==> src/rtl/genius_ctrl_if.sv <==
// Signal bundle between the Genius game sequencer and its surroundings:
// button/start inputs, the sequence ROM port and the LED/display outputs.
interface genius_ctrl_if;
  logic       start;
  logic [3:0] botoes;
  logic [3:0] seq_addr;
  logic [3:0] seq_data;
  logic [3:0] leds;
  logic [4:0] rodada;
  logic [2:0] estado;
  logic       vitoria;
  logic       derrota;

  modport master (
    input  start, botoes, seq_data,
    output seq_addr, leds, rodada, estado, vitoria, derrota
  );

  modport slave (
    output start, botoes, seq_data,
    input  seq_addr, leds, rodada, estado, vitoria, derrota
  );
endinterface

==> src/rtl/genius_ctrl.sv <==
// Genius (Simon) game sequencer: replays the growing colour sequence from the ROM,
// then checks the player's presses against it, advancing rounds up to MAX_ROUND.
module genius_ctrl #(
  parameter int SHOW_CYCLES    = 50000000,
  parameter int GAP_CYCLES     = 25000000,
  parameter int TIMEOUT_CYCLES = 250000000,
  parameter int MAX_ROUND      = 16
) (
  input  logic          clock,
  input  logic          reset,
  genius_ctrl_if.master bus
);

  localparam int MAX_AB = (SHOW_CYCLES > GAP_CYCLES) ? SHOW_CYCLES : GAP_CYCLES;
  localparam int MAX_P  = (MAX_AB > TIMEOUT_CYCLES) ? MAX_AB : TIMEOUT_CYCLES;
  localparam int TW     = $clog2(MAX_P) + 1;

  localparam logic [TW-1:0] SHOW_LAST = TW'(SHOW_CYCLES - 1);
  localparam logic [TW-1:0] GAP_LAST  = TW'(GAP_CYCLES - 1);
  localparam logic [TW-1:0] TO_LAST   = TW'(TIMEOUT_CYCLES - 1);
  localparam logic [TW-1:0] T_ONE     = TW'(1);
  localparam logic [4:0]    R_MAX     = 5'(MAX_ROUND);

  typedef enum logic [2:0] {
    IDLE     = 3'd0,
    SHOW_ON  = 3'd1,
    SHOW_OFF = 3'd2,
    WAIT_IN  = 3'd3,
    WIN      = 3'd4,
    LOSE     = 3'd5
  } state_e;

  state_e        state_q, state_d;
  logic [3:0]    idx_q, idx_d;
  logic [4:0]    rodada_q, rodada_d;
  logic [TW-1:0] timer_q, timer_d;

  logic [4:0] lastIdx;
  logic       pressed;
  logic       pressOk;

  assign lastIdx = rodada_q - 5'd1;
  assign pressed = |bus.botoes;
  assign pressOk = (bus.botoes == bus.seq_data);

  always_ff @(posedge clock) begin
    if (reset) begin
      state_q  <= IDLE;
      idx_q    <= '0;
      rodada_q <= '0;
      timer_q  <= '0;
    end else begin
      state_q  <= state_d;
      idx_q    <= idx_d;
      rodada_q <= rodada_d;
      timer_q  <= timer_d;
    end
  end

  always_comb begin
    state_d  = state_q;
    idx_d    = idx_q;
    rodada_d = rodada_q;
    timer_d  = timer_q;
    case (state_q)
      IDLE, WIN, LOSE: begin
        if (bus.start) begin
          rodada_d = 5'd1;
          idx_d    = '0;
          timer_d  = '0;
          state_d  = SHOW_ON;
        end
      end
      SHOW_ON: begin
        if (timer_q == SHOW_LAST) begin
          timer_d = '0;
          state_d = SHOW_OFF;
        end else begin
          timer_d = timer_q + T_ONE;
        end
      end
      SHOW_OFF: begin
        if (timer_q == GAP_LAST) begin
          timer_d = '0;
          if ({1'b0, idx_q} == lastIdx) begin
            idx_d   = '0;
            state_d = WAIT_IN;
          end else begin
            idx_d   = idx_q + 4'd1;
            state_d = SHOW_ON;
          end
        end else begin
          timer_d = timer_q + T_ONE;
        end
      end
      WAIT_IN: begin
        // A press in the timeout cycle still counts, so it is tested first.
        if (pressed) begin
          timer_d = '0;
          if (!pressOk) begin
            state_d = LOSE;
          end else if ({1'b0, idx_q} < lastIdx) begin
            idx_d = idx_q + 4'd1;
          end else if (rodada_q == R_MAX) begin
            state_d = WIN;
          end else begin
            rodada_d = rodada_q + 5'd1;
            idx_d    = '0;
            state_d  = SHOW_ON;
          end
        end else if (timer_q == TO_LAST) begin
          state_d = LOSE;
        end else begin
          timer_d = timer_q + T_ONE;
        end
      end
      default: state_d = IDLE;
    endcase
  end

  always_comb begin
    bus.leds = 4'b0000;
    case (state_q)
      SHOW_ON: bus.leds = bus.seq_data;
      WIN:     bus.leds = 4'b1111;
      default: bus.leds = 4'b0000;
    endcase
  end

  assign bus.seq_addr = idx_q;
  assign bus.rodada   = rodada_q;
  assign bus.estado   = state_q;
  assign bus.vitoria  = (state_q == WIN);
  assign bus.derrota  = (state_q == LOSE);

endmodule

==> src/flat_wrapper.sv <==
// flat-port wrapper written by rule: the top's interface ports become plain ports
module genius_ctrl_flat 
#(
  parameter int SHOW_CYCLES    = 50000000,
  parameter int GAP_CYCLES     = 25000000,
  parameter int TIMEOUT_CYCLES = 250000000,
  parameter int MAX_ROUND      = 16
)
  (clock, reset, bus_start, bus_botoes, bus_seq_data, bus_seq_addr, bus_leds, bus_rodada, bus_estado, bus_vitoria, bus_derrota);
  genius_ctrl_if bus_i ();
  input  logic clock;
  input  logic reset;
  input wire logic [$bits(bus_i.start)-1:0] bus_start;
  input wire logic [$bits(bus_i.botoes)-1:0] bus_botoes;
  input wire logic [$bits(bus_i.seq_data)-1:0] bus_seq_data;
  output wire logic [$bits(bus_i.seq_addr)-1:0] bus_seq_addr;
  output wire logic [$bits(bus_i.leds)-1:0] bus_leds;
  output wire logic [$bits(bus_i.rodada)-1:0] bus_rodada;
  output wire logic [$bits(bus_i.estado)-1:0] bus_estado;
  output wire logic [$bits(bus_i.vitoria)-1:0] bus_vitoria;
  output wire logic [$bits(bus_i.derrota)-1:0] bus_derrota;
  assign bus_i.start = bus_start;
  assign bus_i.botoes = bus_botoes;
  assign bus_i.seq_data = bus_seq_data;
  assign bus_seq_addr = bus_i.seq_addr;
  assign bus_leds = bus_i.leds;
  assign bus_rodada = bus_i.rodada;
  assign bus_estado = bus_i.estado;
  assign bus_vitoria = bus_i.vitoria;
  assign bus_derrota = bus_i.derrota;
  genius_ctrl #(.SHOW_CYCLES(SHOW_CYCLES), .GAP_CYCLES(GAP_CYCLES), .TIMEOUT_CYCLES(TIMEOUT_CYCLES), .MAX_ROUND(MAX_ROUND)) u_core (.clock(clock), .reset(reset), .bus(bus_i));
endmodule
==> config.mk <==
export PLATFORM = asap7
export DESIGN_NAME = genius_ctrl_flat
export DESIGN_NICKNAME = d
export VERILOG_FILES = /design/src/rtl/genius_ctrl_if.sv /design/src/rtl/genius_ctrl.sv /design/src/flat_wrapper.sv
export SDC_FILE = /design/constraint.sdc
export NUM_CORES = 1
export LEC_CHECK = 0
export BUFFER_PORTS_ARGS = -buffer_cell BUFx2_ASAP7_75t_R
export CORE_MARGIN = 2
export CORE_UTILIZATION = 30
export CORNER = BC
export CTS_CLUSTER_SIZE = 28
export DETAILED_ROUTE_END_ITERATION = 8
export GPL_TIMING_DRIVEN = 1
export HOLD_SLACK_MARGIN = 10.0
export PLACE_DENSITY_LB_ADDON = 0.3
export SYNTH_ARGS = -nofsm -noshare
export SYNTH_HDL_FRONTEND = slang
export SYNTH_SLANG_ARGS = --single-unit
export TNS_END_PERCENT = 30
==> constraint.sdc <==
# times in ps, capacitances in fF
create_clock -name clock -period 555 [get_ports clock]
set_clock_uncertainty 10 [all_clocks]
set_input_delay 83.25 -clock clock [delete_from_list [all_inputs] [get_ports clock]]
set_output_delay 83.25 -clock clock [all_outputs]
set_load 5 [all_outputs]
==> asap7_excerpts/config.mk <==
# From asap7/config.mk (excerpt)
# The design's config.mk overrides what is set with ?=.
export DONT_USE_CELLS          = *x1p*_ASAP7* *xp*_ASAP7*
export DONT_USE_CELLS          += SDF* ICG*
export MIN_ROUTING_LAYER       ?= M2
export MIN_CLK_ROUTING_LAYER   ?= M4
export MAX_ROUTING_LAYER       ?= M7
==> asap7_excerpts/tech.lef <==
# From asap7/lef/asap7_tech_1x_201209.lef (excerpt)
LAYER M2
  TYPE ROUTING ;
  DIRECTION HORIZONTAL ;
  WIDTH 0.018 ;
  PITCH 0.045 0.036 ;
END M2
LAYER M3
  TYPE ROUTING ;
  DIRECTION VERTICAL ;
  PITCH 0.036 ;
  WIDTH 0.018 ;
END M3
LAYER M4
  TYPE ROUTING ;
  DIRECTION HORIZONTAL ;
  PITCH 0.048 ;
  WIDTH 0.024 ;
END M4
LAYER M5
  TYPE ROUTING ;
  DIRECTION VERTICAL ;
  PITCH 0.048 ;
  WIDTH 0.024 ;
END M5
LAYER M6
  TYPE ROUTING ;
  DIRECTION HORIZONTAL ;
  PITCH 0.064 ;
  WIDTH 0.032 ;
END M6
LAYER M7
  TYPE ROUTING ;
  DIRECTION VERTICAL ;
  PITCH 0.064 ;
  WIDTH 0.032 ;
  TYPE ROUTING ;
  DIRECTION VERTICAL ;
END M7
# From asap7/lef/asap7sc7p5t_28_R_1x_220121a.lef (excerpt)
SITE asap7sc7p5t
  CLASS CORE ;
  SIZE 0.054 BY 0.270 ;
END asap7sc7p5t
==> asap7_excerpts/setRC.tcl <==
# From asap7/setRC.tcl (excerpt)
# kohm/um and fF/um, for estimates until the routed wires are extracted.
set_layer_rc -layer M2 -resistance 4.62311E-02 -capacitance 1.84542E-01
set_layer_rc -layer M3 -resistance 3.63251E-02 -capacitance 1.53955E-01
set_layer_rc -layer M4 -resistance 2.03083E-02 -capacitance 1.89434E-01
set_layer_rc -layer M5 -resistance 1.93005E-02 -capacitance 1.71593E-01
set_layer_rc -layer M6 -resistance 1.18619E-02 -capacitance 1.76146E-01
set_layer_rc -layer M7 -resistance 1.25311E-02 -capacitance 1.47030E-01
set_wire_rc -signal -resistance 3.23151E-02 -capacitance 1.73323E-01
set_wire_rc -clock -resistance 5.13971E-02 -capacitance 1.44549E-01
==> asap7_excerpts/cells.lib <==
/* Excerpt of the cell library that the flow read, with its values unchanged. It holds, for a
   selection of cell families, the type with the most instances after synthesis (run 1). It also
   covers part of the worst setup path after synthesis (run 1). Some of that path's arcs have their
   delay table, with only the index points near the path's slews and loads. All files have the units
   and conditions of the first. Everything else is left out. */
/* asap7/lib/NLDM/asap7sc7p5t_INVBUF_RVT_FF_nldm_220122.lib.gz */
library (asap7sc7p5t_INVBUF_RVT_FF_nldm_211120) {
  delay_model : table_lookup;
  capacitive_load_unit (1,ff);
  leakage_power_unit : "1pW";
  time_unit : "1ps";
  voltage_unit : "1V";
  input_threshold_pct_fall : 50;
  input_threshold_pct_rise : 50;
  nom_temperature : 0;
  nom_voltage : 0.77;
  output_threshold_pct_fall : 50;
  output_threshold_pct_rise : 50;
  slew_lower_threshold_pct_fall : 10;
  slew_lower_threshold_pct_rise : 10;
  slew_upper_threshold_pct_fall : 90;
  slew_upper_threshold_pct_rise : 90;
  operating_conditions (PVT_0P77V_0C) {
    process : 1;
    temperature : 0;
    voltage : 0.77;
  }
  lu_table_template (delay_template_7x7_x1) {
    variable_1 : input_net_transition;
    variable_2 : total_output_net_capacitance;
  }
  cell (BUFx6f_ASAP7_75t_R) {
    area : 0.1458;
    pin (Y) {
      direction : output;
      function : "A";
      timing () {
        related_pin : "A";
        timing_sense : positive_unate;
        timing_type : combinational;
        cell_fall (delay_template_7x7_x1) {
          index_1 ("10, 20, 40");
          index_2 ("2.88, 5.76");
          values ( \
            "13.3651, 14.9841", \
            "16.4406, 18.0847", \
            "20.8547, 22.59" \
          );
        }
      }
    }
    pin (A) {
      direction : input;
      capacitance : 1.33316;
    }
  }
  cell (INVx1_ASAP7_75t_R) {
    area : 0.04374;
    leakage_power () {
      value : 32.6162;
    }
    pin (Y) {
      direction : output;
      function : "!A";
    }
    pin (A) {
      direction : input;
      capacitance : 0.683716;
    }
  }
}
/* asap7/lib/NLDM/asap7sc7p5t_SIMPLE_RVT_FF_nldm_211120.lib.gz */
library (asap7sc7p5t_SIMPLE_RVT_FF_nldm_250407) {
  lu_table_template (delay_template_7x7) {
    variable_1 : input_net_transition;
    variable_2 : total_output_net_capacitance;
  }
  cell (AND2x4_ASAP7_75t_R) {
    area : 0.1458;
    pin (Y) {
      direction : output;
      function : "(A * B)";
      timing () {
        related_pin : "B";
        timing_sense : positive_unate;
        timing_type : combinational;
        cell_rise (delay_template_7x7) {
          index_1 ("5, 10, 20");
          index_2 ("2.88, 5.76");
          values ( \
            "14.0492, 16.5452", \
            "15.5063, 17.9984", \
            "18.0845, 20.5913" \
          );
        }
      }
    }
    pin (A) {
      direction : input;
      capacitance : 1.12829;
    }
    pin (B) {
      direction : input;
      capacitance : 1.0873;
    }
  }
  cell (AND3x1_ASAP7_75t_R) {
    area : 0.08748;
    cell_leakage_power : 64.4823;
    leakage_power () {
      value : 64.4823;
    }
    pin (Y) {
      direction : output;
      function : "(A * B * C)";
    }
    pin (A) {
      direction : input;
      capacitance : 0.653322;
    }
    pin (B) {
      direction : input;
      capacitance : 0.612447;
    }
    pin (C) {
      direction : input;
      capacitance : 0.645417;
    }
  }
  cell (NAND2x1_ASAP7_75t_R) {
    area : 0.08748;
    cell_leakage_power : 73.0228;
    leakage_power () {
      value : 73.0228;
    }
    pin (Y) {
      direction : output;
      function : "(!A) + (!B)";
    }
    pin (A) {
      direction : input;
      capacitance : 1.07898;
    }
    pin (B) {
      direction : input;
      capacitance : 1.08055;
    }
  }
  cell (OR3x1_ASAP7_75t_R) {
    area : 0.08748;
    pin (Y) {
      direction : output;
      function : "(A) + (B) + (C)";
      timing () {
        related_pin : "C";
        timing_sense : positive_unate;
        timing_type : combinational;
        cell_fall (delay_template_7x7) {
          index_1 ("5, 10, 20");
          index_2 ("0.72, 1.44");
          values ( \
            "19.7481, 22.3152", \
            "20.6325, 23.1986", \
            "22.3352, 24.8895" \
          );
        }
      }
    }
    pin (A) {
      direction : input;
      capacitance : 0.653695;
    }
    pin (B) {
      direction : input;
      capacitance : 0.613187;
    }
    pin (C) {
      direction : input;
      capacitance : 0.646268;
    }
  }
  cell (OR4x1_ASAP7_75t_R) {
    area : 0.10206;
    pin (Y) {
      direction : output;
      function : "(A) + (B) + (C) + (D)";
      timing () {
        related_pin : "B";
        timing_sense : positive_unate;
        timing_type : combinational;
        cell_fall (delay_template_7x7) {
          index_1 ("5, 10");
          index_2 ("1.44, 2.88, 5.76");
          values ( \
            "26.6206, 31.3224, 39.2383", \
            "27.5613, 32.2623, 40.1823" \
          );
        }
      }
    }
    pin (A) {
      direction : input;
      capacitance : 0.65693;
    }
    pin (B) {
      direction : input;
      capacitance : 0.613645;
    }
    pin (C) {
      direction : input;
      capacitance : 0.612334;
    }
    pin (D) {
      direction : input;
      capacitance : 0.630443;
    }
  }
  cell (XOR2x2_ASAP7_75t_R) {
    area : 0.16038;
    pin (Y) {
      direction : output;
      function : "(A * !B) + (!A * B)";
      timing () {
        related_pin : "B";
        timing_sense : non_unate;
        timing_type : combinational;
        cell_rise (delay_template_7x7) {
          index_1 ("5, 10, 20");
          index_2 ("1.44, 2.88, 5.76");
          values ( \
            "23.7563, 26.3745, 30.8549", \
            "25.3921, 28.0178, 32.4869", \
            "28.3523, 30.9757, 35.4471" \
          );
        }
      }
    }
    pin (A) {
      direction : input;
      capacitance : 0.995826;
    }
    pin (B) {
      direction : input;
      capacitance : 1.08174;
    }
  }
}
/* asap7/lib/NLDM/asap7sc7p5t_SEQ_RVT_FF_nldm_220123.lib */
library (asap7sc7p5t_SEQ_RVT_FF_nldm_220123) {
  lu_table_template (delay_template_7x7) {
    variable_1 : input_net_transition;
    variable_2 : total_output_net_capacitance;
  }
  cell (DFFHQNx1_ASAP7_75t_R) {
    area : 0.2916;
    leakage_power () {
      value : 150.698;
    }
    pin (QN) {
      direction : output;
      function : "IQN";
      timing () {
        related_pin : "CLK";
        timing_sense : non_unate;
        timing_type : rising_edge;
        cell_fall (delay_template_7x7) {
          index_1 ("5, 10");
          index_2 ("0.72, 1.44");
          values ( \
            "32.221, 35.789", \
            "33.746, 37.3171" \
          );
        }
      }
    }
    pin (CLK) {
      direction : input;
      capacitance : 0.52201;
    }
    pin (D) {
      direction : input;
      capacitance : 0.62135;
    }
    ff (IQN,IQNN) {
      clocked_on : "CLK";
      next_state : "!D";
    }
  }
}
---- Use of the excerpt's cells after synthesis (run 1) ----
instances and area
  library cell      number  area of all instances (um^2)
  DFFHQNx1          41      11.956
  INVx1             37      1.618
  AND3x1            33      2.887
  NAND2x1           22      1.925
  OR3x1             19      1.662
  OR4x1             16      1.633
  XOR2x2            5       0.802
  AND2x4            2       0.292
  BUFx6f            1       0.146
  other types (27)  190     20.237
  total             366     43.157

---- Cell delays on the worst setup path before layout (run 1) ----
No wires, ideal clock.
start of the path
  path kind ............................... register to register
  clock arrival at the launching flip-flop .. 0.0 ps
arc by arc
  library cell  pins     edge in and out  input slew (ps)  fanout  load (fF)  cell delay (ps)  arrival at the output (ps)
  DFFHQNx1      CLK->QN  rise->fall       0.0              1       1.33       33.7             33.7
  BUFx6f        A->Y     fall->fall       16.7             7       5.28       16.8             50.5
  OR4x1         B->Y     fall->fall       8.1              2       1.73       28.2             78.7
  OR4x1         D->Y     fall->fall       15.5             5       3.59       36.6             115.3
  OR5x1         E->Y     fall->fall       24.3             4       2.90       42.7             158.0
  OR3x2         C->Y     fall->fall       22.9             6       4.11       32.4             190.4
  OR3x1         C->Y     fall->fall       17.3             1       1.08       23.1             213.5
  XOR2x2        B->Y     fall->rise       10.8             1       1.09       25.0             238.5
  AND2x4        B->Y     rise->rise       8.2              1       0.62       13.0             251.5
at the end point
  arrival time ............................ 251.5 ps
  required time ........................... 530.1 ps
  path slack .............................. 278.6 ps

==> results of run 1 <==
[cells in the final DEF (no fill, tap or decap), types with 2 or more instances in the layout]
| cell type | n |
|---|---|
| AND2x2 | 28 |
| AND2x4 | 2 |
| AND3x1 | 33 |
| AND4x1 | 7 |
| AND5x1 | 4 |
| AO21x1 | 17 |
| AO33x2 | 2 |
| AOI21x1 | 5 |
| BUFx2 | 29 |
| BUFx4 | 5 |
| DFFHQNx1 | 41 |
| INVx1 | 37 |
| NAND2x1 | 22 |
| NOR2x1 | 22 |
| OA211x2 | 11 |
| OA21x2 | 15 |
| OA31x2 | 3 |
| OAI21x1 | 5 |
| OR2x2 | 15 |
| OR3x1 | 19 |
| OR3x2 | 2 |
| OR4x1 | 16 |
| OR5x1 | 12 |
| XNOR2x2 | 16 |
| XOR2x2 | 5 |
[flip-flops by register name, summed over array words and instances, names as in the netlist]
name,cells
u_core.bus.rodada,5
u_core.timer_q,29
u_core.bus.estado,3
u_core.bus.seq_addr,4
[area by class of cell]
class	instances	area, sq um
Clock buffer	7	0.700
Clock inverter	1	0.0729
Fill cell	678	91.4
Inverter	37	1.62
Multi-Input combinational cell	271	28.2
Sequential cell	41	12.0
Tap cell	86	2.51
Timing Repair Buffer	28	2.04
[synth_stat cells, types with 13 or more instances]
library cell / n
XNOR2x2: 16
OA21x2: 15
AND2x2: 28
OR4x1: 16
AO21x1: 17
INVx1: 37
NAND2x1: 22
OR3x1: 19
NOR2x1: 22
BUFx2: 13
DFFHQNx1: 41
AND3x1: 33
OR2x2: 15
[logic make-up (layout without fill, tap and decap cells)]
| family | count (synthesis) | in the layout |
|---|---|---|
| compound gates | 64 | 64 |
| xor+xnor | 21 | 21 |
| buf+inv | 54 | 73 |
| flops | 41 | 41 |
| simple gates | 186 | 186 |
[worst max-delay path: stages, from the launching register on]
cell      delay [ps]
DFFHQNx1          60
INVx1             28
OR3x2             25
OR2x2             21
OA31x2            42
AND4x2            37
NOR2x2            31
OA211x2           46
[through the flow]
step	utilization, %	cell area (sq um)	setup slack [ps]	power [mW]	hold WS (ps)
5_1_grt	34.0	47.1	236	0.360	37.3
3_5_place_dp	33.5	46.3	243	0.285	36.0
4_1_cts	34.0	47.1	250	0.349	36.0
6_report	34.0	47.1	249	0.349	36.2
3_3_place_gp	33.5	46.3	243	0.284	35.8
2_1_floorplan	-	43.2	279	0.269	32.5
[power groups by stage]
| stage | clock, mW | sequential, mW | combinational (mW) |
|---|---|---|---|
| 2_1_floorplan | 0 | 0.128 | 0.141 |
| 3_3_place_gp | 0 | 0.136 | 0.148 |
| 3_5_place_dp | 0 | 0.136 | 0.148 |
| 4_1_cts | 0.0687 | 0.132 | 0.149 |
| 5_1_grt | 0.0719 | 0.133 | 0.155 |
| 6_report | 0.0683 | 0.132 | 0.148 |
[path summary, 6_finish.rpt]
check	startpoint	endpoint	slack, ps	cells after the start
worst max register to register	u_core.bus.estado[2]$_SDFFE_PP0P_	u_core.timer_q[13]$_SDFFE_PP0P_	249	7
worst min register to register	u_core.timer_q[24]$_SDFFE_PP0P_	u_core.timer_q[24]$_SDFFE_PP0P_	36	1
worst min-delay path	u_core.timer_q[24]$_SDFFE_PP0P_	u_core.timer_q[24]$_SDFFE_PP0P_	36	1
worst max-delay path	u_core.bus.estado[2]$_SDFFE_PP0P_	u_core.timer_q[13]$_SDFFE_PP0P_	249	7
[layer usage]
layer | vias up | GRT usage (%) | share of wire (%)
M2 | 1795 | 9.69 | 43
M6 | 0 | 0 | 0
M1 | 1323 | - | -
M3 | 155 | 8.08 | 48
M4 | 30 | 1.13 | 4.7
M7 | - | 0 | 0
M5 | 0 | 1.09 | 3.1
==> summary.md, run 1 <==
| Metric | Value |
|---|---|
| Port buffer count | 28 |
| Nets@finish | just under 400 |
| P_int | 212 uW |
| Clk slew on worst S/H paths | between 15 and 20 ps |
| Final Hold Fails | 0 |
| Sw frac | slightly below 40% |
| Post-synth net total | about 380 |
| Post-CTS Resized | 0 |
| Fin crit period | slightly above 300 ps |
| Max-Cap Viols | 0 |
| Adder-cell share of the synthesized area | 0% |
| Share of post-route cells with drive strength above 1 | 36.4% |
| Final setup violation count | 0 |
| Logic pwr share | about 43% |
| Rows | 43 |
| Fin crit share | 55.1% |
| Crit end category | flop |
| Worst Max-Slew Pin Slew | ~82 ps |
| Yosys top cell area share | between 20% and 30% |
| Post-synthesis cell type count | 36 |
| Post-CTS Setup Bufs | 0 |
| GRT Residual Overflow | 0 |
| GRT Util Overall | slightly above 4% |
| Worst IR Drop VDD | between 0.0015 and 0.002 V |
| Result of the run | finished clean |
| Fin Setup TNS | 0 ps |
| Crit path required time | just under 600 ps |
| Detail Route Antenna Nets | 0 |
| CTS buffer count | 5 |
| Complex-gate fraction of the synthesized area | 17.3% |
| I/O pins | 29 |
| PwrDens | about 7400 nW/um^2 |
| Mapped Area | about 43 sq um |
| Hold buffers post-CTS | 0 |
| Routability cong. | around 0.55 |
| Synth area leader | DFFHQNx1 |
| Final Slew Violations | 0 |
| H-tree levels | 2 |
| Crit-path max FO | 26 |
| Via count | ~3,300 |
| First-pass GRT wire length | around 1400 um |
| Routed wire length | between 800 and 900 um |
| Largest family of logic cells by synthesized area | simple AND/OR/NAND/NOR gates |
| CP Class | flop to flop |
| Clock Tree Root | BUFx4 |
| Routed WL per cell | 1.89 um |
| Clk pwr share | 19.6% |
| Longest Clk Path Bufs | 2 |
| Sink Count | 41 |
| XOR/XNOR share of the synthesized area | under 10% |
| Syn-to-layout area delta | 9.19% |
| Startpoint types | flop |
| Clk Latency, worst-skew pair | around 44 ps |
| Top_reg_cell synth | DFFHQNx1 |
| Antenna diodes | 0 |
| Ys async rst share | 0% |
| Largest net degree at the start of global routing | 27 |
| Average size of a mapped cell | 0.118 sq um |
| Post-synthesis cell count | between 300 and 400 |
| Die ar. | 256 sq um |
| Non-filler cells, final | 471 |
| Detailed-route vias per instance | between 7 and 8 |
| Switching power total | about 140 uW |
| Fmax | 3270 MHz |
| #FFs+latches synth | 41 |
| YS warnings | 1 |
| Routed wl M4 | 42 um |
| Reg power frac | a little under two fifths |
| Worst slew margin | around 74% |
| Detailed placement HPWL | 679 um |
| M2 wire length | about 390 um |
| Worst Path Arrival | 338 ps |
| Die W | roughly 16 um |
| Wire length on M3 | 431 um |
| Drt initial violations | 66 |
| Die Span Y | roughly 16 um |
| Synth top area cells | DFFHQNx1, AND3x1, XNOR2x2 |
| Number of global-route vias before repair | 2,978 |
| Post-synthesis simple-gate area fraction | between 40% and 50% |
| Placed cell count | about 460 |
| Unrepaired setup endpoints after global routing | no |
| Total core area | about 140 sq um |
| CTS tree | built |
| DRC Markers | 0 |
| Initial Utilization | between 30% and 40% |
| Register area share after synthesis | about 28% |
| Hold Crit Class | flop to flop |
| Leakage | 30.6 nW |
| TritonRoute pass-1 iters | 4 |
(Power assumes the default switching activity.)
==> run 2: changes to the inputs <==
==> constraint.sdc (replaced) <==
# times in ps, capacitances in fF
create_clock -name clock -period 250 [get_ports clock]
set_clock_uncertainty 10 [all_clocks]
set_input_delay 37.5 -clock clock [delete_from_list [all_inputs] [get_ports clock]]
set_output_delay 37.5 -clock clock [all_outputs]
set_load 5 [all_outputs]
==> run 2 against run 1 <==
The run now ends with setup timing unresolved. Maximum frequency grew 21%. Final cell count grew 15%. Global-route usage grew 0.36 points. Clock power grew 120%. Critical path depth grew 1. Utilization grew 4.8 points. Register-to-register slack lost 250 ps. First-iteration DRC count grew 6.1%. Total power grew 140%. Non-clock buffer count grew 72. Combinational power grew to 2.8 times the previous value. Worst setup slack lost 250 ps. Critical endpoint is now u_core.timer_q[22]$_SDFFE_PP0P_.
==> summary.md, run 2 (same netlist as run 1, synthesis figures left out) <==
| Metric | Value |
|---|---|
| DRC Markers | 0 |
| Most frequent cells in the layout | BUFx3, DFFHQNx1, INVx1 |
| TritonRoute pass-1 iters | 4 |
| Worst Path Arrival | approximately 280 ps |
| GRT Util Overall | under 10% |
| Detail Route Antenna Nets | 0 |
| Clk Latency, worst-skew pair | around 43 ps |
| Crit end category | flop |
| Crit path required time | 276 ps |
| Clock Tree Root | BUFx4 |
| Fin Setup TNS | -18.8 ps |
| Max-Cap Viols | 0 |
| M4 Use GR | approximately 1.1% |
| Routed wire length | 963 um |
| Detailed-route vias per instance | between 6 and 7 |
| Routed WL per cell | 1.77 um |
| Routability cong. | 0.551 |
| Detailed placement HPWL | 768 um |
| Final Slew Violations | 0 |
| Final Instance Area | 53.8 sq um |
| Share of post-route cells with drive strength above 1 | between 40 and 50% |
| Unrepaired setup endpoints after global routing | yes |
| Commonest non-fill, non-tap cell in the layout | BUFx3 |
| Worst slew margin | approximately four fifths |
| Sink Count | 41 |
| Clk slew on worst S/H paths | 19 ps |
| Longest Clk Path Bufs | 2 |
| Crit-path max FO | 5 |
| Nets@finish | ~470 |
| Rows | 43 |
| Drt initial violations | 70 |
| Final Hold Fails | 0 |
| Reg with most FFs | u_core.timer_q |
| Port buffer count | 28 |
| Startpoint types | flop |
| I/O pins | 29 |
| Syn-to-layout area delta | 24.6% |
| PwrDens | 15,600 nW/um^2 |
| Gr busiest metal | M2 |
| CTS tree | built |
| GRT M2 Usage | between 9 and 10% |
| Antenna diodes | 0 |
| GRT Residual Overflow | 0 |
| Hold Crit Class | input pin to flop |
| Die Span Y | ~16 um |
| CP Class | flop to flop |
| Leakage | roughly 41 nW |
| M3 Resource Use GR | 9.64% |
| Number of global-route vias before repair | about 3,400 |
| Worst r2r path cells | 8 |
| Worst Max-Slew Pin Slew | just over 60 ps |
| Total core area | roughly 140 sq um |
| Die ar. | between 200 and 300 sq um |
| Largest net degree at the start of global routing | 16 |
| CTS buffer count | 5 |
| First-pass GRT wire length | 1570 um |
| Area post-placement | about 53 sq um |
| Pre-CTS setup slack | -7.68 ps |
| Worst IR Drop VDD | 0.00466 V |
| Overall power | around 840 uW |
| Max FFs per register | 29 |
| Die W | between 15 and 20 um |
| Via count | between 3,000 and 4,000 |
| Initial Utilization | between 30% and 40% |
| Final setup violation count | 16 |
| Fin crit share | 101% |
| Final WS setup | -2.77 ps |
| Fin crit period | about 250 ps |
| Result of the run | finished, violations left |
| Failing checks | setup timing |
| Fmax | 3960 MHz |
| Worst Hold Depth | 2 |
| H-tree levels | 2 |
## run 2: cell count changes in the layout (fill, tap and decap cells not counted), sizes merged
cell	previous run	this run
BUF	35	107
## run 2: stage by stage
stage               cells  hold slack [ps]  util (%)
finish                543             14.8      38.8
global route          543             14.9      38.8
CTS                   541             14.0      38.6
detailed placement    530             39.6      37.9
global placement      530             40.2      37.9
floorplan             366             32.5         -
## run 2: layer usage
layer  part of all wire, %  vias up  wire length (um)
M6                       0        0                 0
M5                     2.6        0                25
M2                      41     1950               396
M1                       -     1467                 -
M7                       0        -                 0
M3                      52      146               496
M4                     4.8       28                46
## run 2: worst max-delay path, stage by stage (launching register included)
cell      delay, ps
DFFHQNx2         51
OR4x1            31
OR4x1            30
OR5x1            32
OR3x2            30
BUFx6f           15
OR2x2            17
NAND2x1           8
OA211x2          22
## run 2: cell type report
type | instances | area, sq um
Clock buffer | 7 | 0.700
Tap cell | 86 | 2.51
Fill cell | 697 | 84.8
Clock inverter | 1 | 0.0729
Inverter | 37 | 1.62
Sequential cell | 41 | 12.0
Timing Repair Buffer | 100 | 8.56
Multi-Input combinational cell | 271 | 28.3
## run 2: worst paths after layout
check	slack [ps]	start	end
worst min register to register	40	u_core.timer_q[21]$_SDFFE_PP0P_	u_core.timer_q[21]$_SDFFE_PP0P_
worst max register to register	-3	u_core.timer_q[8]$_SDFFE_PP0P_	u_core.timer_q[22]$_SDFFE_PP0P_
worst min-delay path	15	reset	u_core.timer_q[0]$_SDFFE_PP0P_
worst max-delay path	-3	u_core.timer_q[8]$_SDFFE_PP0P_	u_core.timer_q[22]$_SDFFE_PP0P_
## run 2: report_power, final
group | switching [mW] | total, mW | internal, mW
clock | 0.0860 | 0.151 | 0.0649
combinational | 0.218 | 0.409 | 0.191
sequential | 0.0118 | 0.277 | 0.266
total | 0.316 | 0.837 | 0.521
## run 2: what timing repair did
item	4_1_cts	5_1_grt
pin swaps	9	10
resized for setup	0	1
setup buffers	2	2
hold endpoints to repair	1	0
hold buffers	1	0
endpoints found under the setup margin	23	27
==> run 3: changes to the inputs <==
--- a/config.mk
+++ b/config.mk
@@ -13,7 +13,7 @@
 export DETAILED_ROUTE_END_ITERATION = 8
 export GPL_TIMING_DRIVEN = 1
 export HOLD_SLACK_MARGIN = 10.0
-export PLACE_DENSITY_LB_ADDON = 0.3
+export REMOVE_ABC_BUFFERS = 1
 export SYNTH_ARGS = -nofsm -noshare
 export SYNTH_HDL_FRONTEND = slang
 export SYNTH_SLANG_ARGS = --single-unit
==> constraint.sdc (replaced) <==
# times in ps, capacitances in fF
create_clock -name clock -period 290 [get_ports clock]
set_clock_uncertainty 10 [all_clocks]
set_input_delay 43.5 -clock clock [delete_from_list [all_inputs] [get_ports clock]]
set_output_delay 43.5 -clock clock [all_outputs]
set_load 5 [all_outputs]
==> run 3 against run 2 <==
The run now ends clean. Largest cell class unchanged. First-iteration DRC count is 7.1% lower. Via count down 6.5%. Final cell count is 8.8% lower. Routed wire length is 7.2% lower. Critical path type unchanged. Critical path depth unchanged. Largest power group unchanged. Clock power increased by 38%. Cell area is 7.2% lower. Die area unchanged.
==> summary.md, run 3 (same netlist as run 1, synthesis figures left out) <==
| Metric | Value |
|---|---|
| Result of the run | finished clean |
| Routed wire length | ~890 um |
| Reg power frac | roughly a third |
| Post-layout util | 36.0% |
| Fin crit period | between 200 and 300 ps |
| Filler cell count | 653 |
| Unrepaired setup endpoints after global routing | no |
| Switching power total | approximately 270 uW |
| Number of global-route vias before repair | 3,063 |
| Clk pwr share | between 20% and 30% |
| Worst path bufs/invs | 1 |
| Gr busiest metal | M2 |
| Largest net degree at the start of global routing | 16 |
| Antenna diodes | 0 |
| DRC Markers | 0 |
| Area post-placement | a little under 50 sq um |
| M3 Resource Use GR | 8.69% |
| Reg-to-reg slack, setup | 13 ps |
| GRT Util Overall | under 10% |
| I/O pins | 29 |
| GRT M2 Usage | under 10% |
| Post-CTS Setup Bufs | 0 |
| Crit path required time | roughly 320 ps |
| P_int | ~500 uW |
| Worst Max-Slew Pin Slew | 58.4 ps |
| H-tree levels | 2 |
| Die W | roughly 16 um |
| Detail Route Antenna Nets | 0 |
| Fmax | 3610 MHz |
| Sink Count | around 40 |
| Nets@finish | between 400 and 500 |
| Routed WL per cell | roughly 1.8 um |
| Final hold slack | approximately 17 ps |
| Post-CTS Resized | 0 |
| Clk Latency, worst-skew pair | around 44 ps |
| Most frequent cells in the layout | DFFHQNx1, INVx1, AND3x1 |
| Final Hold Fails | 0 |
| Logic pwr share | between 40 and 50% |
| FF+latch area | around 12 sq um |
| Rows | between 40 and 50 |
| Clock Tree Root | BUFx4 |
| Via count | ~3,400 |
| M4 Use GR | approximately 1.1% |
| Hold Crit Class | input pin to flop |
| Top cell family by delay on the critical path | simple AND/OR/NAND/NOR gates |
| Die Span Y | roughly 16 um |
| Worst Path Arrival | slightly above 300 ps |
| Worst slew margin | between 80% and 90% |
| CTS buffer count | 5 |
| Hold buffers post-CTS | 0 |
| Final Instance Area | between 40 and 50 sq um |
| CTS tree | built |
| Crit-path slowest cell | DFFHQNx1 |
| Leakage | between 30 and 40 nW |
| Sw frac | between 30 and 40% |
| Worst IR Drop VDD | 0.00368 V |
| CP max stage delay | just under 50 ps |
| Startpoint types | flop |
| Initial Utilization | a little under a third |
| Max FFs per register | 29 |
| Area of the multi-input gates | 28.2 sq um |
| Commonest non-fill, non-tap cell in the layout | DFFHQNx1 |
| Reg with most FFs | u_core.timer_q |
| Drt initial violations | between 60 and 70 |
| PwrDens | 15,400 nW/um^2 |
| Routability cong. | roughly 0.55 |
| CP Class | flop to flop |
| Clk slew on worst S/H paths | 19 ps |
| Syn-to-layout area delta | 15.7% |
| Max-Cap Viols | 0 |
| Worst path cell trace | OR4x1 -> OR4x1 -> OR5x1 -> OA31x2 -> BUFx3 -> AND4x1 -> XNOR2x2 -> AND2x2 |
| Detailed-route vias per instance | between 6 and 7 |
| Fin crit share | between 90 and 100% |
| Die ar. | about 260 sq um |
| Port buffer count | 28 |
| Crit-path max FO | 15 |
| GRT Residual Overflow | 0 |
| Crit end category | flop |
| Share of post-route cells with drive strength above 1 | 40.1% |
| Longest Clk Path Bufs | 2 |
| First-pass GRT wire length | ~1400 um |
| Detailed placement HPWL | between 700 and 800 um |
| Final Slew Violations | 0 |
| CP dominant cell by count | OR4x1 |
| TritonRoute pass-1 iters | 3 |
| Fin Setup TNS | 0 ps |
| Overall power | roughly 770 uW |
| Final setup violation count | 0 |
| Total core area | 139 sq um |
[run 3: cell count changes in the layout (fill, tap and decap cells not counted), moves of 2 or more]
cell	change
BUFx3	-44
BUFx6f	-3
BUFx2	-2
BUFx12	+2
[run 3: final timing paths]
check | depth (start not counted) | end | from
worst max-delay path | 8 | u_core.timer_q[5]$_SDFFE_PP0P_ | u_core.timer_q[1]$_SDFFE_PP0P_
worst min-delay path | 2 | u_core.bus.rodada[4]$_SDFFE_PP0P_ | reset
worst max register to register | 8 | u_core.timer_q[5]$_SDFFE_PP0P_ | u_core.timer_q[1]$_SDFFE_PP0P_
worst min register to register | 1 | u_core.timer_q[24]$_SDFFE_PP0P_ | u_core.timer_q[24]$_SDFFE_PP0P_
[run 3: metrics by stage]
step,cells,worst slack [ps]
detailed placement,487,11.4
global route,495,7.02
CTS,495,14.4
global placement,487,13.6
finish,495,13.0
floorplan,349,-8.20
[run 3: final cells by class]
| type | instances | share of cell area, % |
|---|---|---|
| Sequential cell | 41 | 23.9 |
| Multi-Input combinational cell | 271 | 56.5 |
| Inverter | 37 | 3.24 |
| Timing Repair Buffer | 52 | 8.41 |
| Tap cell | 86 | 5.02 |
| Clock buffer | 8 | 2.83 |
[run 3: power groups by stage]
stage          Clock, mW  Combinational (mW)  Sequential, mW
2_1_floorplan          0               0.241           0.258
3_3_place_gp           0               0.313           0.253
3_5_place_dp           0               0.314           0.253
4_1_cts            0.213               0.314           0.245
5_1_grt            0.220               0.327           0.246
6_report           0.209               0.313           0.245
[run 3: metal layers]
metal / part of all wire (%) / vias to the layer above / wire [um]
M1: - / 1371 / -
M2: 42 / 1808 / 372
M3: 50 / 151 / 445
M4: 6.0 / 26 / 54
M5: 2.3 / 0 / 21
M6: 0 / 0 / 0
M7: 0 / - / 0
